===== src/rtl/ros_measure_sequencer.sv =====
// Round sequencer for the ring-oscillator measurement path: clear, gate, latch,
// then serialise each enabled oscillator count as a {HEADER, count} frame, MSB first.
module ros_measure_sequencer #(
  parameter int         COUNTER_LENGTH = 20,
  parameter int         NUM_ROS        = 3,
  parameter int         GATE_WIDTH     = 16,
  parameter int         SYNC_DELAY     = 4,
  parameter logic [3:0] HEADER         = 4'b1010
) (
  input  logic                              i_clk,
  input  logic                              i_reset,
  input  logic                              i_start,
  input  logic                              i_continuous,
  input  logic [NUM_ROS-1:0]                i_ros_mask,
  input  logic [GATE_WIDTH-1:0]             i_gate_cycles,
  input  logic [NUM_ROS*COUNTER_LENGTH-1:0] i_cycle_count_flat,
  output logic                              o_ctr_reset,
  output logic                              o_latch_counter,
  output logic [1:0]                        o_counter_select,
  output logic                              o_ser_data,
  output logic                              o_ser_valid,
  output logic                              o_frame_start,
  output logic                              o_busy,
  output logic                              o_done
);

  localparam int FRAME_LEN = COUNTER_LENGTH + 4;
  localparam int CNT_W     = (GATE_WIDTH > 8) ? GATE_WIDTH : 8;

  typedef enum logic [2:0] {
    S_IDLE   = 3'd0,
    S_CLEAR  = 3'd1,
    S_GATE   = 3'd2,
    S_LATCH  = 3'd3,
    S_SETTLE = 3'd4,
    S_LOAD   = 3'd5,
    S_SHIFT  = 3'd6
  } state_t;

  state_t                    r_state;
  state_t                    w_next_state;
  logic [CNT_W-1:0]          r_cnt;
  logic [CNT_W-1:0]          w_cnt_next;
  logic [NUM_ROS-1:0]        r_mask;
  logic [NUM_ROS-1:0]        w_mask_next;
  logic [GATE_WIDTH-1:0]     r_gate;
  logic [GATE_WIDTH-1:0]     w_gate_next;
  logic [GATE_WIDTH-1:0]     w_live_gate;
  logic [1:0]                r_sel;
  logic [1:0]                w_sel_next;
  logic [FRAME_LEN-1:0]      r_shreg;
  logic [FRAME_LEN-1:0]      w_shreg_next;
  logic [COUNTER_LENGTH-1:0] w_sel_count;
  logic [2:0]                w_lowest;
  logic [2:0]                w_higher;
  logic                      w_done_next;

  // Returns {found, index} of the lowest set mask bit at or above 'from'.
  function automatic logic [2:0] find_set(input logic [NUM_ROS-1:0] mask, input logic [2:0] from);
    logic [2:0] res;
    res = 3'b000;
    for (int i = NUM_ROS - 1; i >= 0; i--) begin
      if (mask[i] && (i >= int'(from))) begin
        res = {1'b1, 2'(i)};
      end
    end
    return res;
  endfunction

  assign o_counter_select = r_sel;
  assign o_ser_data       = r_shreg[FRAME_LEN-1];
  assign w_live_gate      = (i_gate_cycles == {GATE_WIDTH{1'b0}}) ? GATE_WIDTH'(1) : i_gate_cycles;
  assign w_lowest         = find_set(r_mask, 3'd0);
  assign w_higher         = find_set(r_mask, {1'b0, r_sel} + 3'd1);

  // Count slice of the currently selected oscillator.
  always_comb begin
    w_sel_count = {COUNTER_LENGTH{1'b0}};
    for (int i = 0; i < NUM_ROS; i++) begin
      if (r_sel == 2'(i)) begin
        w_sel_count = i_cycle_count_flat[i*COUNTER_LENGTH +: COUNTER_LENGTH];
      end else begin
        w_sel_count = w_sel_count;
      end
    end
  end

  // Next-state and datapath update logic.
  always_comb begin
    w_next_state = r_state;
    w_cnt_next   = r_cnt;
    w_mask_next  = r_mask;
    w_gate_next  = r_gate;
    w_sel_next   = r_sel;
    w_shreg_next = r_shreg;
    w_done_next  = 1'b0;
    case (r_state)
      S_IDLE: begin
        if (i_start && (i_ros_mask != {NUM_ROS{1'b0}})) begin
          w_next_state = S_CLEAR;
          w_mask_next  = i_ros_mask;
          w_gate_next  = w_live_gate;
          w_cnt_next   = CNT_W'(SYNC_DELAY - 1);
        end else begin
          w_next_state = S_IDLE;
        end
      end
      S_CLEAR: begin
        if (r_cnt == CNT_W'(0)) begin
          w_next_state = S_GATE;
          w_cnt_next   = CNT_W'(r_gate) - CNT_W'(1);
        end else begin
          w_cnt_next = r_cnt - CNT_W'(1);
        end
      end
      S_GATE: begin
        if (r_cnt == CNT_W'(0)) begin
          w_next_state = S_LATCH;
          w_cnt_next   = CNT_W'(SYNC_DELAY - 1);
        end else begin
          w_cnt_next = r_cnt - CNT_W'(1);
        end
      end
      S_LATCH: begin
        if (r_cnt == CNT_W'(0)) begin
          w_next_state = S_SETTLE;
          w_cnt_next   = CNT_W'(SYNC_DELAY - 1);
        end else begin
          w_cnt_next = r_cnt - CNT_W'(1);
        end
      end
      S_SETTLE: begin
        if (r_cnt == CNT_W'(0)) begin
          w_next_state = S_LOAD;
          w_sel_next   = w_lowest[1:0];
        end else begin
          w_cnt_next = r_cnt - CNT_W'(1);
        end
      end
      S_LOAD: begin
        w_next_state = S_SHIFT;
        w_shreg_next = {HEADER, w_sel_count};
        w_cnt_next   = CNT_W'(FRAME_LEN - 1);
      end
      S_SHIFT: begin
        // Zero-filling shift leaves the register clear once the frame is out.
        w_shreg_next = r_shreg << 1;
        if (r_cnt != CNT_W'(0)) begin
          w_cnt_next = r_cnt - CNT_W'(1);
        end else if (w_higher[2]) begin
          w_next_state = S_LOAD;
          w_sel_next   = w_higher[1:0];
        end else if (i_continuous) begin
          if (i_ros_mask != {NUM_ROS{1'b0}}) begin
            w_next_state = S_CLEAR;
            w_mask_next  = i_ros_mask;
            w_gate_next  = w_live_gate;
            w_cnt_next   = CNT_W'(SYNC_DELAY - 1);
          end else begin
            w_next_state = S_IDLE;
          end
        end else begin
          w_next_state = S_IDLE;
          w_done_next  = 1'b1;
        end
      end
      default: begin
        w_next_state = S_IDLE;
      end
    endcase
  end

  // State, datapath and registered control outputs.
  always_ff @(posedge i_clk) begin
    if (i_reset) begin
      r_state         <= S_IDLE;
      r_cnt           <= CNT_W'(0);
      r_mask          <= {NUM_ROS{1'b0}};
      r_gate          <= GATE_WIDTH'(1);
      r_sel           <= 2'd0;
      r_shreg         <= {FRAME_LEN{1'b0}};
      o_ctr_reset     <= 1'b1;
      o_latch_counter <= 1'b0;
      o_ser_valid     <= 1'b0;
      o_frame_start   <= 1'b0;
      o_busy          <= 1'b0;
      o_done          <= 1'b0;
    end else begin
      r_state         <= w_next_state;
      r_cnt           <= w_cnt_next;
      r_mask          <= w_mask_next;
      r_gate          <= w_gate_next;
      r_sel           <= w_sel_next;
      r_shreg         <= w_shreg_next;
      o_ctr_reset     <= (w_next_state == S_IDLE) || (w_next_state == S_CLEAR);
      o_latch_counter <= (w_next_state == S_LATCH);
      o_ser_valid     <= (w_next_state == S_SHIFT);
      o_frame_start   <= (r_state == S_LOAD);
      o_busy          <= (w_next_state != S_IDLE);
      o_done          <= w_done_next;
    end
  end

endmodule


===== config.mk =====
export PLATFORM = asap7
export DESIGN_NAME = ros_measure_sequencer
export DESIGN_NICKNAME = d
export VERILOG_FILES = /design/src/rtl/ros_measure_sequencer.sv
export SDC_FILE = /design/constraint.sdc
export NUM_CORES = 1
export LEC_CHECK = 0
export ABC_CLOCK_PERIOD_IN_PS = 380
export BUFFER_PORTS_ARGS = -buffer_cell BUFx2_ASAP7_75t_R
export CAP_MARGIN = 20
export CORE_MARGIN = 1
export CORE_UTILIZATION = 50
export CORNER = TC
export DETAILED_ROUTE_END_ITERATION = 7
export PLACE_DENSITY = 0.72
export SKIP_LAST_GASP = 1
export SYNTH_ARGS = -nofsm -noshare
export SYNTH_HDL_FRONTEND = slang
export SYNTH_SLANG_ARGS = --single-unit

===== constraint.sdc =====
# times in ps, capacitances in fF
create_clock -name i_clk -period 380 [get_ports i_clk]
set_input_delay 38 -clock i_clk [delete_from_list [all_inputs] [get_ports i_clk]]
set_output_delay 38 -clock i_clk [all_outputs]
set_load 1 [all_outputs]

===== asap7_excerpts/config.mk =====
# Excerpt of asap7/config.mk
# A value set with ?= is a default, which the design's own settings replace.
export DONT_USE_CELLS          = *x1p*_ASAP7* *xp*_ASAP7*
export DONT_USE_CELLS          += SDF* ICG*
export IO_PLACER_H             ?= M4
export IO_PLACER_V             ?= M5
export PLACE_DENSITY ?= 0.60
export MIN_ROUTING_LAYER       ?= M2
export MIN_CLK_ROUTING_LAYER   ?= M4
export MAX_ROUTING_LAYER       ?= M7

===== asap7_excerpts/tech.lef =====
# Excerpt of asap7/lef/asap7_tech_1x_201209.lef
LAYER M1
  TYPE ROUTING ;
  DIRECTION VERTICAL ;
  PITCH 0.036 ;
  WIDTH 0.018 ;
END M1
LAYER M2
  TYPE ROUTING ;
  DIRECTION HORIZONTAL ;
  WIDTH 0.018 ;
  PITCH 0.045 0.036 ;
END M2
LAYER M3
  TYPE ROUTING ;
  DIRECTION VERTICAL ;
  PITCH 0.036 ;
  WIDTH 0.018 ;
END M3
LAYER M4
  TYPE ROUTING ;
  DIRECTION HORIZONTAL ;
  PITCH 0.048 ;
  WIDTH 0.024 ;
END M4
LAYER M5
  TYPE ROUTING ;
  DIRECTION VERTICAL ;
  PITCH 0.048 ;
  WIDTH 0.024 ;
END M5
LAYER M6
  TYPE ROUTING ;
  DIRECTION HORIZONTAL ;
  PITCH 0.064 ;
  WIDTH 0.032 ;
END M6
LAYER M7
  TYPE ROUTING ;
  DIRECTION VERTICAL ;
  PITCH 0.064 ;
  WIDTH 0.032 ;
  TYPE ROUTING ;
  DIRECTION VERTICAL ;
END M7
# Excerpt of asap7/lef/asap7sc7p5t_28_R_1x_220121a.lef
SITE asap7sc7p5t
  CLASS CORE ;
  SIZE 0.054 BY 0.270 ;
END asap7sc7p5t

===== asap7_excerpts/setRC.tcl =====
# Excerpt of asap7/setRC.tcl
# kohm/um and fF/um, for estimates until the routed wires are extracted.
set_layer_rc -layer M2 -resistance 4.62311E-02 -capacitance 1.84542E-01
set_layer_rc -layer M3 -resistance 3.63251E-02 -capacitance 1.53955E-01
set_layer_rc -layer M4 -resistance 2.03083E-02 -capacitance 1.89434E-01
set_layer_rc -layer M5 -resistance 1.93005E-02 -capacitance 1.71593E-01
set_layer_rc -layer M6 -resistance 1.18619E-02 -capacitance 1.76146E-01
set_layer_rc -layer M7 -resistance 1.25311E-02 -capacitance 1.47030E-01
set_wire_rc -signal -resistance 3.23151E-02 -capacitance 1.73323E-01
set_wire_rc -clock -resistance 5.13971E-02 -capacitance 1.44549E-01

===== asap7_excerpts/cells.lib =====
/* Parts of the Liberty data used for synthesis and timing (excerpt, values as in the source). It
   holds, for a selection of cell families, the type with the most instances after synthesis of the
   first run. Some cells of the worst setup path after synthesis of the first run are included. Some
   of that path's arcs have their delay table, in full. Where several tables fit an arc's edges, the
   slowest sets its delay; tables that set no delay on this path are left out. The other tables are
   samples, cut to their first index points. Units and nominal conditions, the same in each file,
   are given once. Everything else is left out. */
/* asap7/lib/NLDM/asap7sc7p5t_AO_RVT_TT_nldm_211120.lib.gz */
library (asap7sc7p5t_AO_RVT_TT_nldm_211120) {
  delay_model : table_lookup;
  capacitive_load_unit (1,ff);
  leakage_power_unit : "1pW";
  time_unit : "1ps";
  voltage_unit : "1V";
  nom_temperature : 25;
  nom_voltage : 0.7;
  operating_conditions (PVT_0P7V_25C) {
    process : 1;
    temperature : 25;
    voltage : 0.7;
  }
  lu_table_template (delay_template_7x7_x1) {
    variable_1 : input_net_transition;
    variable_2 : total_output_net_capacitance;
  }
  cell (AO32x2_ASAP7_75t_R) {
    area : 0.13122;
    pin (Y) {
      direction : output;
      function : "(A1 * A2 * A3) + (B1 * B2)";
      timing () {
        related_pin : "B1";
        timing_sense : positive_unate;
        timing_type : combinational;
        when : "(A1 * A2 * !A3 * B2)";
        cell_rise (delay_template_7x7_x1) {
          index_1 ("5, 10, 20, 40, 80, 160, 320");
          index_2 ("1.44, 2.88, 5.76, 11.52, 23.04, 46.08, 92.16");
          values ( \
            "28.1721, 32.6174, 39.8888, 52.3999, 75.711, 121.435, 212.555", \
            "29.8177, 34.1495, 41.4104, 53.9747, 77.2762, 123.12, 214.133", \
            "32.9062, 37.3414, 44.5996, 57.1181, 80.4427, 126.168, 217.293", \
            "39.1005, 43.525, 50.7748, 63.2999, 86.6394, 132.385, 223.513", \
            "48.8237, 53.4369, 60.8413, 73.5354, 96.9402, 142.67, 233.809", \
            "61.8736, 66.8508, 74.5624, 87.4328, 111.025, 156.915, 248.009", \
            "78.7539, 84.4198, 92.8721, 106.203, 129.822, 175.658, 267.466" \
          );
        }
      }
    }
    pin (A1) {
      direction : input;
      capacitance : 0.508399;
    }
    pin (A2) {
      direction : input;
      capacitance : 0.416656;
    }
    pin (A3) {
      direction : input;
      capacitance : 0.463995;
    }
    pin (B1) {
      direction : input;
      capacitance : 0.444464;
    }
    pin (B2) {
      direction : input;
      capacitance : 0.401344;
    }
  }
}
/* asap7/lib/NLDM/asap7sc7p5t_SEQ_RVT_TT_nldm_220123.lib */
library (asap7sc7p5t_SEQ_RVT_TT_nldm_220123) {
  power_lut_template (passive_power_template_7x1) {
    variable_1 : input_transition_time;
  }
  cell (DFFHQNx1_ASAP7_75t_R) {
    area : 0.2916;
    leakage_power () {
      value : 229.737;
    }
    pin (QN) {
      direction : output;
      function : "IQN";
    }
    pin (CLK) {
      direction : input;
      capacitance : 0.474736;
      internal_power () {
        when : "(!D * !QN)";
        fall_power (passive_power_template_7x1) {
          index_1 ("5, 10");
          values ( \
            "0.573837, 0.570405" \
          );
        }
      }
    }
    pin (D) {
      direction : input;
      capacitance : 0.558822;
    }
    ff (IQN,IQNN) {
      clocked_on : "CLK";
      next_state : "!D";
    }
  }
}
/* asap7/lib/NLDM/asap7sc7p5t_SIMPLE_RVT_TT_nldm_211120.lib.gz */
library (asap7sc7p5t_SIMPLE_RVT_TT_nldm_211120) {
  lu_table_template (delay_template_7x7_x1) {
    variable_1 : input_net_transition;
    variable_2 : total_output_net_capacitance;
  }
  power_lut_template (power_template_7x7_x1) {
    variable_1 : input_transition_time;
    variable_2 : total_output_net_capacitance;
  }
  cell (AND2x2_ASAP7_75t_R) {
    area : 0.08748;
    leakage_power () {
      value : 149.786;
    }
    pin (Y) {
      direction : output;
      function : "(A * B)";
      internal_power () {
        related_pin : "B";
        rise_power (power_template_7x7_x1) {
          index_1 ("5, 10");
          index_2 ("1.44, 2.88, 5.76");
          values ( \
            "0.175097, 0.183024, 0.191141", \
            "0.171715, 0.179555, 0.187858" \
          );
        }
      }
    }
    pin (A) {
      direction : input;
      capacitance : 0.483326;
    }
    pin (B) {
      direction : input;
      capacitance : 0.526322;
    }
  }
  cell (AND5x2_ASAP7_75t_R) {
    area : 0.2916;
    pin (Y) {
      direction : output;
      function : "(A * B * C * D * E)";
      timing () {
        related_pin : "D";
        timing_sense : positive_unate;
        timing_type : combinational;
        cell_rise (delay_template_7x7_x1) {
          index_1 ("5, 10, 20, 40, 80, 160, 320");
          index_2 ("5.76, 11.52, 23.04, 46.08, 92.16, 184.32, 368.64");
          values ( \
            "49.2721, 62.3555, 86.14, 132.03, 223.256, 405.549, 769.932", \
            "50.6066, 63.732, 87.4916, 133.373, 224.606, 406.901, 771.284", \
            "52.8136, 65.9323, 89.7015, 135.605, 226.823, 409.111, 773.496", \
            "56.3704, 69.4962, 93.258, 139.163, 230.382, 412.673, 777.057", \
            "61.7423, 75.1035, 98.9918, 144.916, 236.151, 418.451, 782.827", \
            "69.3253, 82.8388, 106.963, 153.177, 244.538, 426.771, 791.127", \
            "78.6216, 92.6642, 116.874, 163.169, 254.756, 437.448, 801.614" \
          );
        }
      }
    }
    pin (A) {
      direction : input;
      capacitance : 0.997415;
    }
    pin (B) {
      direction : input;
      capacitance : 0.948971;
    }
    pin (C) {
      direction : input;
      capacitance : 0.977818;
    }
    pin (D) {
      direction : input;
      capacitance : 0.947618;
    }
    pin (E) {
      direction : input;
      capacitance : 0.934934;
    }
  }
  cell (NAND2x1_ASAP7_75t_R) {
    area : 0.08748;
    leakage_power () {
      value : 91.2355;
    }
    pin (Y) {
      direction : output;
      function : "(!A) + (!B)";
    }
    pin (A) {
      direction : input;
      capacitance : 0.990183;
    }
    pin (B) {
      direction : input;
      capacitance : 0.990331;
    }
  }
  cell (XNOR2x1_ASAP7_75t_R) {
    area : 0.17496;
    pin (Y) {
      direction : output;
      function : "(A * B) + (!A * !B)";
      timing () {
        related_pin : "B";
        timing_sense : positive_unate;
        timing_type : combinational;
        when : "A";
        cell_rise (delay_template_7x7_x1) {
          index_1 ("5, 10, 20, 40, 80, 160, 320");
          index_2 ("0.72, 1.44, 2.88, 5.76, 11.52, 23.04, 46.08");
          values ( \
            "19.3658, 21.4455, 24.9626, 31.2122, 42.8839, 65.7244, 111.225", \
            "20.511, 22.589, 26.14, 32.3842, 44.0577, 66.9062, 112.406", \
            "22.8288, 24.8575, 28.4191, 34.6626, 46.3444, 69.1634, 114.738", \
            "26.5616, 28.6793, 32.3506, 38.7145, 50.4464, 73.3085, 118.831", \
            "32.2689, 34.4642, 38.1911, 44.6538, 56.5189, 79.5159, 125.016", \
            "40.1021, 42.4455, 46.3233, 52.9193, 64.8515, 87.8972, 133.835", \
            "50.396, 53.0835, 57.3346, 64.2145, 76.3749, 99.424, 145.03" \
          );
        }
      }
    }
    pin (A) {
      direction : input;
      capacitance : 1.51956;
    }
    pin (B) {
      direction : input;
      capacitance : 1.51635;
    }
  }
}

Use of the excerpt's cells after synthesis of the first run
instances and area
  cell type         count  total area (µm²)
  DFFHQNx1          70     20.412
  AND2x2            59     5.161
  NAND2x1           44     3.849
  AND5x2            3      0.875
  AO32x2            2      0.262
  XNOR2x1           1      0.175
  other types (32)  340    34.788
  total             519    65.523

Slew, load and delay along the worst setup path after synthesis of the first run
Ideal clock, no wire load.

launch
  path type = reg2reg
  launch clock arrival = 0.0 ps

arcs
  cell type  arc      edge in and out  input transition (ps)  load (fF)  cell delay (ps)
  DFFHQNx1   CLK->QN  rise->rise       0.0                    4.01       63.2
  AND5x2     D->Y     rise->rise       46.4                   5.34       56.3
  AND4x1     D->Y     rise->rise       33.7                   1.20       36.6
  BUFx6f     A->Y     rise->rise       19.5                   6.24       22.3
  AND5x2     E->Y     rise->rise       13.6                   1.51       41.8
  XNOR2x1    B->Y     rise->rise       17.5                   0.44       21.5
  AO32x1     B1->Y    rise->rise       18.5                   0.44       25.5
  AO32x2     B1->Y    rise->rise       12.3                   0.56       27.9

end of the path
  data arrival time = 295.0 ps
  data required time = 359.7 ps
  setup slack = 64.6 ps

==> metrics.md, run 1 <==
| Metric | Value |
|---|---|
| Status | completed |
| Cell mode on critical path | AND5x2 |
| RD Place Congestion | 0.5469 |
| Slew @ Worst Pin | 149.4 ps |
| Unrepaired setup endpoints after global routing | false |
| Worst reg2reg startpoint | r_cnt[2]$_SDFFE_PP0P_ |
| Crit path kind | register to register |
| Worst Path Buf+Inv | 0 |
| Clock Skews | 4.159 ps |
| Largest stage delay, worst path | 71 ps |
| Worst VDD drop | 3.551 mV |
| 1st-iter DRT viols | 235 |
| Setup TNS | 0 ps |
| Post-route cell area | 75.31 sq um |
| Clock period minus final worst setup slack | 335.7 ps |
| DRC | 0 |
| Vias/cell | 7.372 |
| Detailed Route WL | 1.338 mm |
| Cells along the critical path | AND5x2 -> AND4x1 -> AND5x2 -> XNOR2x1 -> AO32x1 -> AO32x2 |
| Worst skew pair latency | 64 ps |
| HP Start | i_continuous |
| Vias in the first global route | 4681 |
| Most common cell after layout, fill and taps aside | BUFx2 |
| Setup ws final | 44.26 ps |
| Worst hold slack | 2.790 ps |
| Routed wl M3 | 613 um |
| Final Net Count | 684 |
| HP Class | input pin to register |
| Slack of the worst reg-to-reg path | 44 ps |
| Total global routing overflow | 0 |
| Total power | 0.6212 mW |
| Syn Area/Cell | 0.1262 sq um |
| Asr flop ratio synth | 0% |
| P&R area growth vs syn | 14.93% |
| Root Driver | BUFx4 |
| Clock buffer depth | 2 |
| Largest net degree at the start of global routing | 39 |
| Hold path cells | 3 |
| Max Cap Viol | 0 |
| Core Box Area | 129.2 sq um |
| Starting density of the core | 50.71% |
| CP required | 431 ps |
| Most frequent cells in the layout | BUFx2 (92), DFFHQNx1 (70), AND2x2 (59), INVx1 (44), NAND2x1 (44) |
| Mapped Cells | 519 |
| Placed cell count | 674 |
| Highest Clock Rate | 2.978 GHz |
| Total Routing Usage GR | 9.251% |
| Total vias in the final route | 5087 |
| Slew HR | 53.30% |
| Ports | 92 |
| DIE AREA | 180.8 sq um |
| Leakage power | 69.03 nW |
| Syn_nets | 602 |
| Yosys warning total | 1 |
| Post-CTS Setup Inserts | 0 |
| Sequential share of the synthesized area | 31.15% |
| CP max stage cell | DFFHQNx1 |
| Final slew viol count | 0 |
| DR WL/cell | 1.939 um |
| H-tree depth | 3 |
| M4 wire len | 146 um |
| Final cell count without fillers | 690 |
| Die W | 13.45 um |
| Post-DP HPWL | 997.5 um |
| R2R cell count | 6 |
| Setup crit end kind | register |
| Die H | 13.45 um |
| Antenna Cells | 0 |
| Worst-path clk slew | 24 ps |
| First-pass GRT wire length | 2.169 mm |
| Share of layout cells above drive strength 1 | 48.68% |
| Port bufs | 91 |
| Top post-synthesis cells by area | DFFHQNx1 (31%), AND2x2 (7.9%), OA211x2 (7.7%), AO221x1 (6.7%), NAND2x1 (5.9%) |
| Hold Fails Final Rpt | 0 |
| Data arrival time of the worst path | 387 ps |
| TritonCTS clock tree | done |
| Sink Count | 70 |
| Area share of the largest cell type after synthesis | 31.15% |
| Count of cell types in the netlist | 38 |
| CP top delay family | simple AND/OR/NAND/NOR gates |
| M2 Wirelength | 516 um |
| Critical-path maximum fanout | 8 |
| Main synth FF type | DFFHQNx1 |
| Startpoint types | register |
| Register bit total from synthesis | 70 |
| Number of gates resized after cts | 0 |
| RR Endpoint | r_cnt[15]$_SDFFE_PP0P_ |
| Pre-CTS WS | 45.94 ps |
| Pwr Density | 8249 nW/um^2 |
| Mapped Area | 65.52 sq um |
| Layout Utilization | 58.28% |
| Period utilization | 88.35% |
| Cell Rows | 42 |
| Placed Instance Area | 73.15 sq um |
| Cts hold-fix bufs | 0 |
| Worst Hold End | o_done$_SDFF_PP0_ |
| Count of final setup violators | 0 |
| TritonCTS Buffers | 9 |
| Post-route ant nets | 0 |
| Pre-antenna DRT Iters | 4 |
| Leading area contributor after synthesis | DFFHQNx1 |
tightest hold or removal path, stage by stage:
cell	delay (ps)
BUFx2	17
OR5x1	19
INVx1	7
final cells by class:
class                   instances  area, sq um
inverters                      44        1.925
flip-flops and latches         70        20.41
clock inverters                 2       0.2041
multi-input cells             365        39.75
clock buffers                  14        1.954
repair buffers                111        8.617
fillers                       694        53.90
well taps                      84        2.449
worst max-delay path by stage:
| stage | to | slack (ps) | cells past startpoint | startpoint |
|---|---|---|---|---|
| final | r_cnt[15]$_SDFFE_PP0P_ | 44 | 6 | r_cnt[2]$_SDFFE_PP0P_ |
| after global routing | r_cnt[15]$_SDFFE_PP0P_ | 37 | 6 | r_cnt[2]$_SDFFE_PP0P_ |
| after CTS | r_cnt[15]$_SDFFE_PP0P_ | 44 | 6 | r_cnt[2]$_SDFFE_PP0P_ |
| after detailed placement | r_cnt[15]$_SDFFE_PP0P_ | 46 | 6 | r_cnt[2]$_SDFFE_PP0P_ |
| after global placement | r_cnt[15]$_SDFFE_PP0P_ | 52 | 6 | r_cnt[2]$_SDFFE_PP0P_ |
| after floorplan | r_cnt[15]$_SDFFE_PP0P_ | 65 | 7 | r_cnt[3]$_SDFFE_PP0P_ |
power breakdown:
group | internal, mW | switching, mW | total [mW] | leakage, nW
combinational | 0.0978 | 0.0845 | 0.182 | 50.6
clock | 0.101 | 0.0816 | 0.183 | 2.86
sequential | 0.238 | 0.0177 | 0.256 | 15.5
metal layers:
layer / track usage (%) / up-vias
M1: - / 2034
M2: 20.91 / 2670
M3: 17.35 / 319
M4: 3.661 / 62
M5: 3.457 / 2
M6: 0 / 0
M7: 0 / -
cells in the mapped netlist, types with 9 or more instances:
cell	count
XNOR2x2	20
OA21x2	29
BUFx2	32
AO221x1	30
DFFHQNx1	70
INVx1	44
OA211x2	43
NAND2x1	44
AO21x1	39
AND2x2	59
AOI21x1	9
AND3x1	25
cells by family after synthesis:
logic type / count (synthesis) / synth area share (%)
simple gates: 169 / 24.43
buf+inv: 84 / 8.189
xor+xnor: 21 / 5.162
flops: 70 / 31.15
compound gates: 175 / 31.06
registers in the layout, summed over array words and instances (netlist names):
signal            cells
r_shreg              24
r_cnt                16
r_gate               16
r_mask                3
r_state               3
o_counter_select      2
o_busy                1
o_ctr_reset           1
o_done                1
o_frame_start         1
o_latch_counter       1
o_ser_valid           1
No activity file was read; power rests on OpenSTA's default activity.
==> run 2, diff against run 1 <==
--- a/config.mk
+++ b/config.mk
@@ -13,6 +13,7 @@
 export CORNER = TC
 export DETAILED_ROUTE_END_ITERATION = 7
 export PLACE_DENSITY = 0.72
+export REMOVE_ABC_BUFFERS = 1
 export SKIP_LAST_GASP = 1
 export SYNTH_ARGS = -nofsm -noshare
 export SYNTH_HDL_FRONTEND = slang
==> run 2 against run 1 <==
  * Combinational power is essentially flat
  * Final area is essentially flat
  * Clock skew is essentially flat
  * Critical path depth grew 1
  * Via count is essentially flat
  * Utilization is essentially flat
  * Largest power group unchanged
  * Die area is the same
  * Cell count grew 0.29%
  * Sequential power is essentially flat
  * Register-to-register slack lost 17 ps
  * Sequential cell count is the same
==> metrics.md, run 2 (synthesis results as in run 1) <==
| Metric | Value |
|---|---|
| Vias in the first global route | 4843 |
| Most frequent cells in the layout | BUFx2 (92), DFFHQNx1 (70), AND2x2 (59), INVx1 (44), NAND2x1 (44) |
| H-tree depth | 3 |
| Leakage power | 69.03 nW |
| Detailed Route WL | 1.288 mm |
| Largest net degree at the start of global routing | 32 |
| Total Routing Usage GR | 8.882% |
| Top layer in use | M5 |
| Die H | 13.45 um |
| HP Class | input pin to register |
| Clock period minus final worst setup slack | 352.6 ps |
| Crit path kind | register to register |
| Unrepaired setup endpoints after global routing | false |
| Core Box Area | 129.2 sq um |
| Sink Count | 70 |
| Slew HR | 57.01% |
| P_sw | 0.1773 mW |
| Cts hold-fix bufs | 0 |
| FILL cells | 706 |
| Hold Fails Final Rpt | 0 |
| Setup TNS | 0 ps |
| DIE AREA | 180.8 sq um |
| Slew @ Worst Pin | 137.6 ps |
| Period utilization | 92.79% |
| Most common cell after layout, fill and taps aside | BUFx2 |
| P&R area growth vs syn | 14.97% |
| Share of layout cells above drive strength 1 | 48.85% |
| Sequential Power Share | 41.2% |
| First-pass GRT wire length | 2.105 mm |
| Vias/cell | 7.357 |
| Ports | 92 |
| Max Cap Viol | 0 |
| CP required | 440 ps |
| Clock network power share | 29.6% |
| DR WL/cell | 1.861 um |
| Switch share | 28.53% |
| Routed wl M3 | 590 um |
| Die W | 13.45 um |
| Count of final setup violators | 0 |
| Highest Clock Rate | 2.836 GHz |
| Pwr Density | 8248 nW/um^2 |
| Final Net Count | 686 |
| Worst hold slack | 3.497 ps |
| Port bufs | 91 |
| Post-DP HPWL | 953.6 um |
| Root Driver | BUFx4 |
| Antenna Cells | 0 |
| Biggest regs | r_shreg: 24 flops, r_cnt: 16 flops, r_gate: 16 flops |
| Startpoint types | register |
| Post-route ant nets | 0 |
| TritonCTS clock tree | done |
| Comb power frac | 29.2% |
| Worst VDD drop | 3.097 mV |
| Internal power | 0.4440 mW |
| Cell Rows | 42 |
| Starting density of the core | 50.71% |
| Clock buffer depth | 2 |
| M4 wire len | 136 um |
| Most flops, register | r_shreg |
| Number of gates resized after cts | 0 |
| Final slew viol count | 0 |
| Status | completed |
| 1st-iter DRT viols | 181 |
| M2 Wirelength | 489 um |
| Data arrival time of the worst path | 413 ps |
| TritonCTS Buffers | 9 |
| Total global routing overflow | 0 |
| Worst skew pair latency | 63 ps |
| Setup crit end kind | register |
| Largest register FFs | 24 |
| RD Place Congestion | 0.5401 |
| Pre-antenna DRT Iters | 5 |
| Clock Skews | 4.119 ps |
| Critical-path maximum fanout | 24 |
| DRC | 0 |
| Worst-path clk slew | 21 ps |
| Total vias in the final route | 5091 |
| Post-CTS Setup Inserts | 0 |
run 2: layer usage:
| layer | vias to the layer above | global-route usage (%) |
|---|---|---|
| M1 | 2037 | - |
| M2 | 2644 | 19.63 |
| M3 | 335 | 17.01 |
| M4 | 75 | 2.663 |
| M5 | 0 | 4.269 |
| M6 | 0 | 0 |
| M7 | - | 0 |
run 2: path summary, 6_finish.rpt:
| kind | cells after the start | slack [ps] | start | to |
|---|---|---|---|---|
| setup / recovery | 7 | 27 | r_cnt[2]$_SDFFE_PP0P_ | r_cnt[1]$_SDFFE_PP0P_ |
| hold / removal | 3 | 3 | i_continuous | o_done$_SDFF_PP0_ |
| setup reg to reg | 7 | 27 | r_cnt[2]$_SDFFE_PP0P_ | r_cnt[1]$_SDFFE_PP0P_ |
| hold reg to reg | 2 | 70 | r_shreg[23]$_SDFFE_PP0P_ | r_shreg[23]$_SDFFE_PP0P_ |
run 2: worst max-delay path: stages, from the launching register on:
cell      delay, ps
DFFHQNx1         70
AND5x2           57
AND3x4           37
AND2x2           29
AO31x2           60
BUFx3            41
NAND2x1          10
OA211x2          35
run 2: cell type report:
type | count | area, sq um | area share [%]
Clock buffer | 16 | 2.187 | 2.903
Inverter | 44 | 1.925 | 2.555
Multi-Input combinational cell | 365 | 39.75 | 52.76
Sequential cell | 70 | 20.41 | 27.10
Tap cell | 84 | 2.449 | 3.251
Timing Repair Buffer | 113 | 8.617 | 11.44
run 2: stage by stage:
stage / utilization [%] / setup slack (ps) / cells / cell area, sq um / total power [mW]
after floorplan: - / -23.21 / 479 / 62.08 / 0.4048
after global placement: 56.61 / 41.68 / 676 / 73.15 / 0.4434
after detailed placement: 56.61 / 37.51 / 676 / 73.15 / 0.4453
after CTS: 58.31 / 35.16 / 692 / 75.33 / 0.6227
after global routing: 58.31 / 25.94 / 692 / 75.33 / 0.6393
final: 58.31 / 27.39 / 692 / 75.33 / 0.6214
run 2: power groups by stage:
stage	sequential (mW)	combinational (mW)	clock [mW]
2_1_floorplan	0.267	0.138	0
3_3_place_gp	0.265	0.179	0
3_5_place_dp	0.265	0.180	0
4_1_cts	0.256	0.181	0.186
5_1_grt	0.257	0.190	0.192
6_report	0.256	0.181	0.184
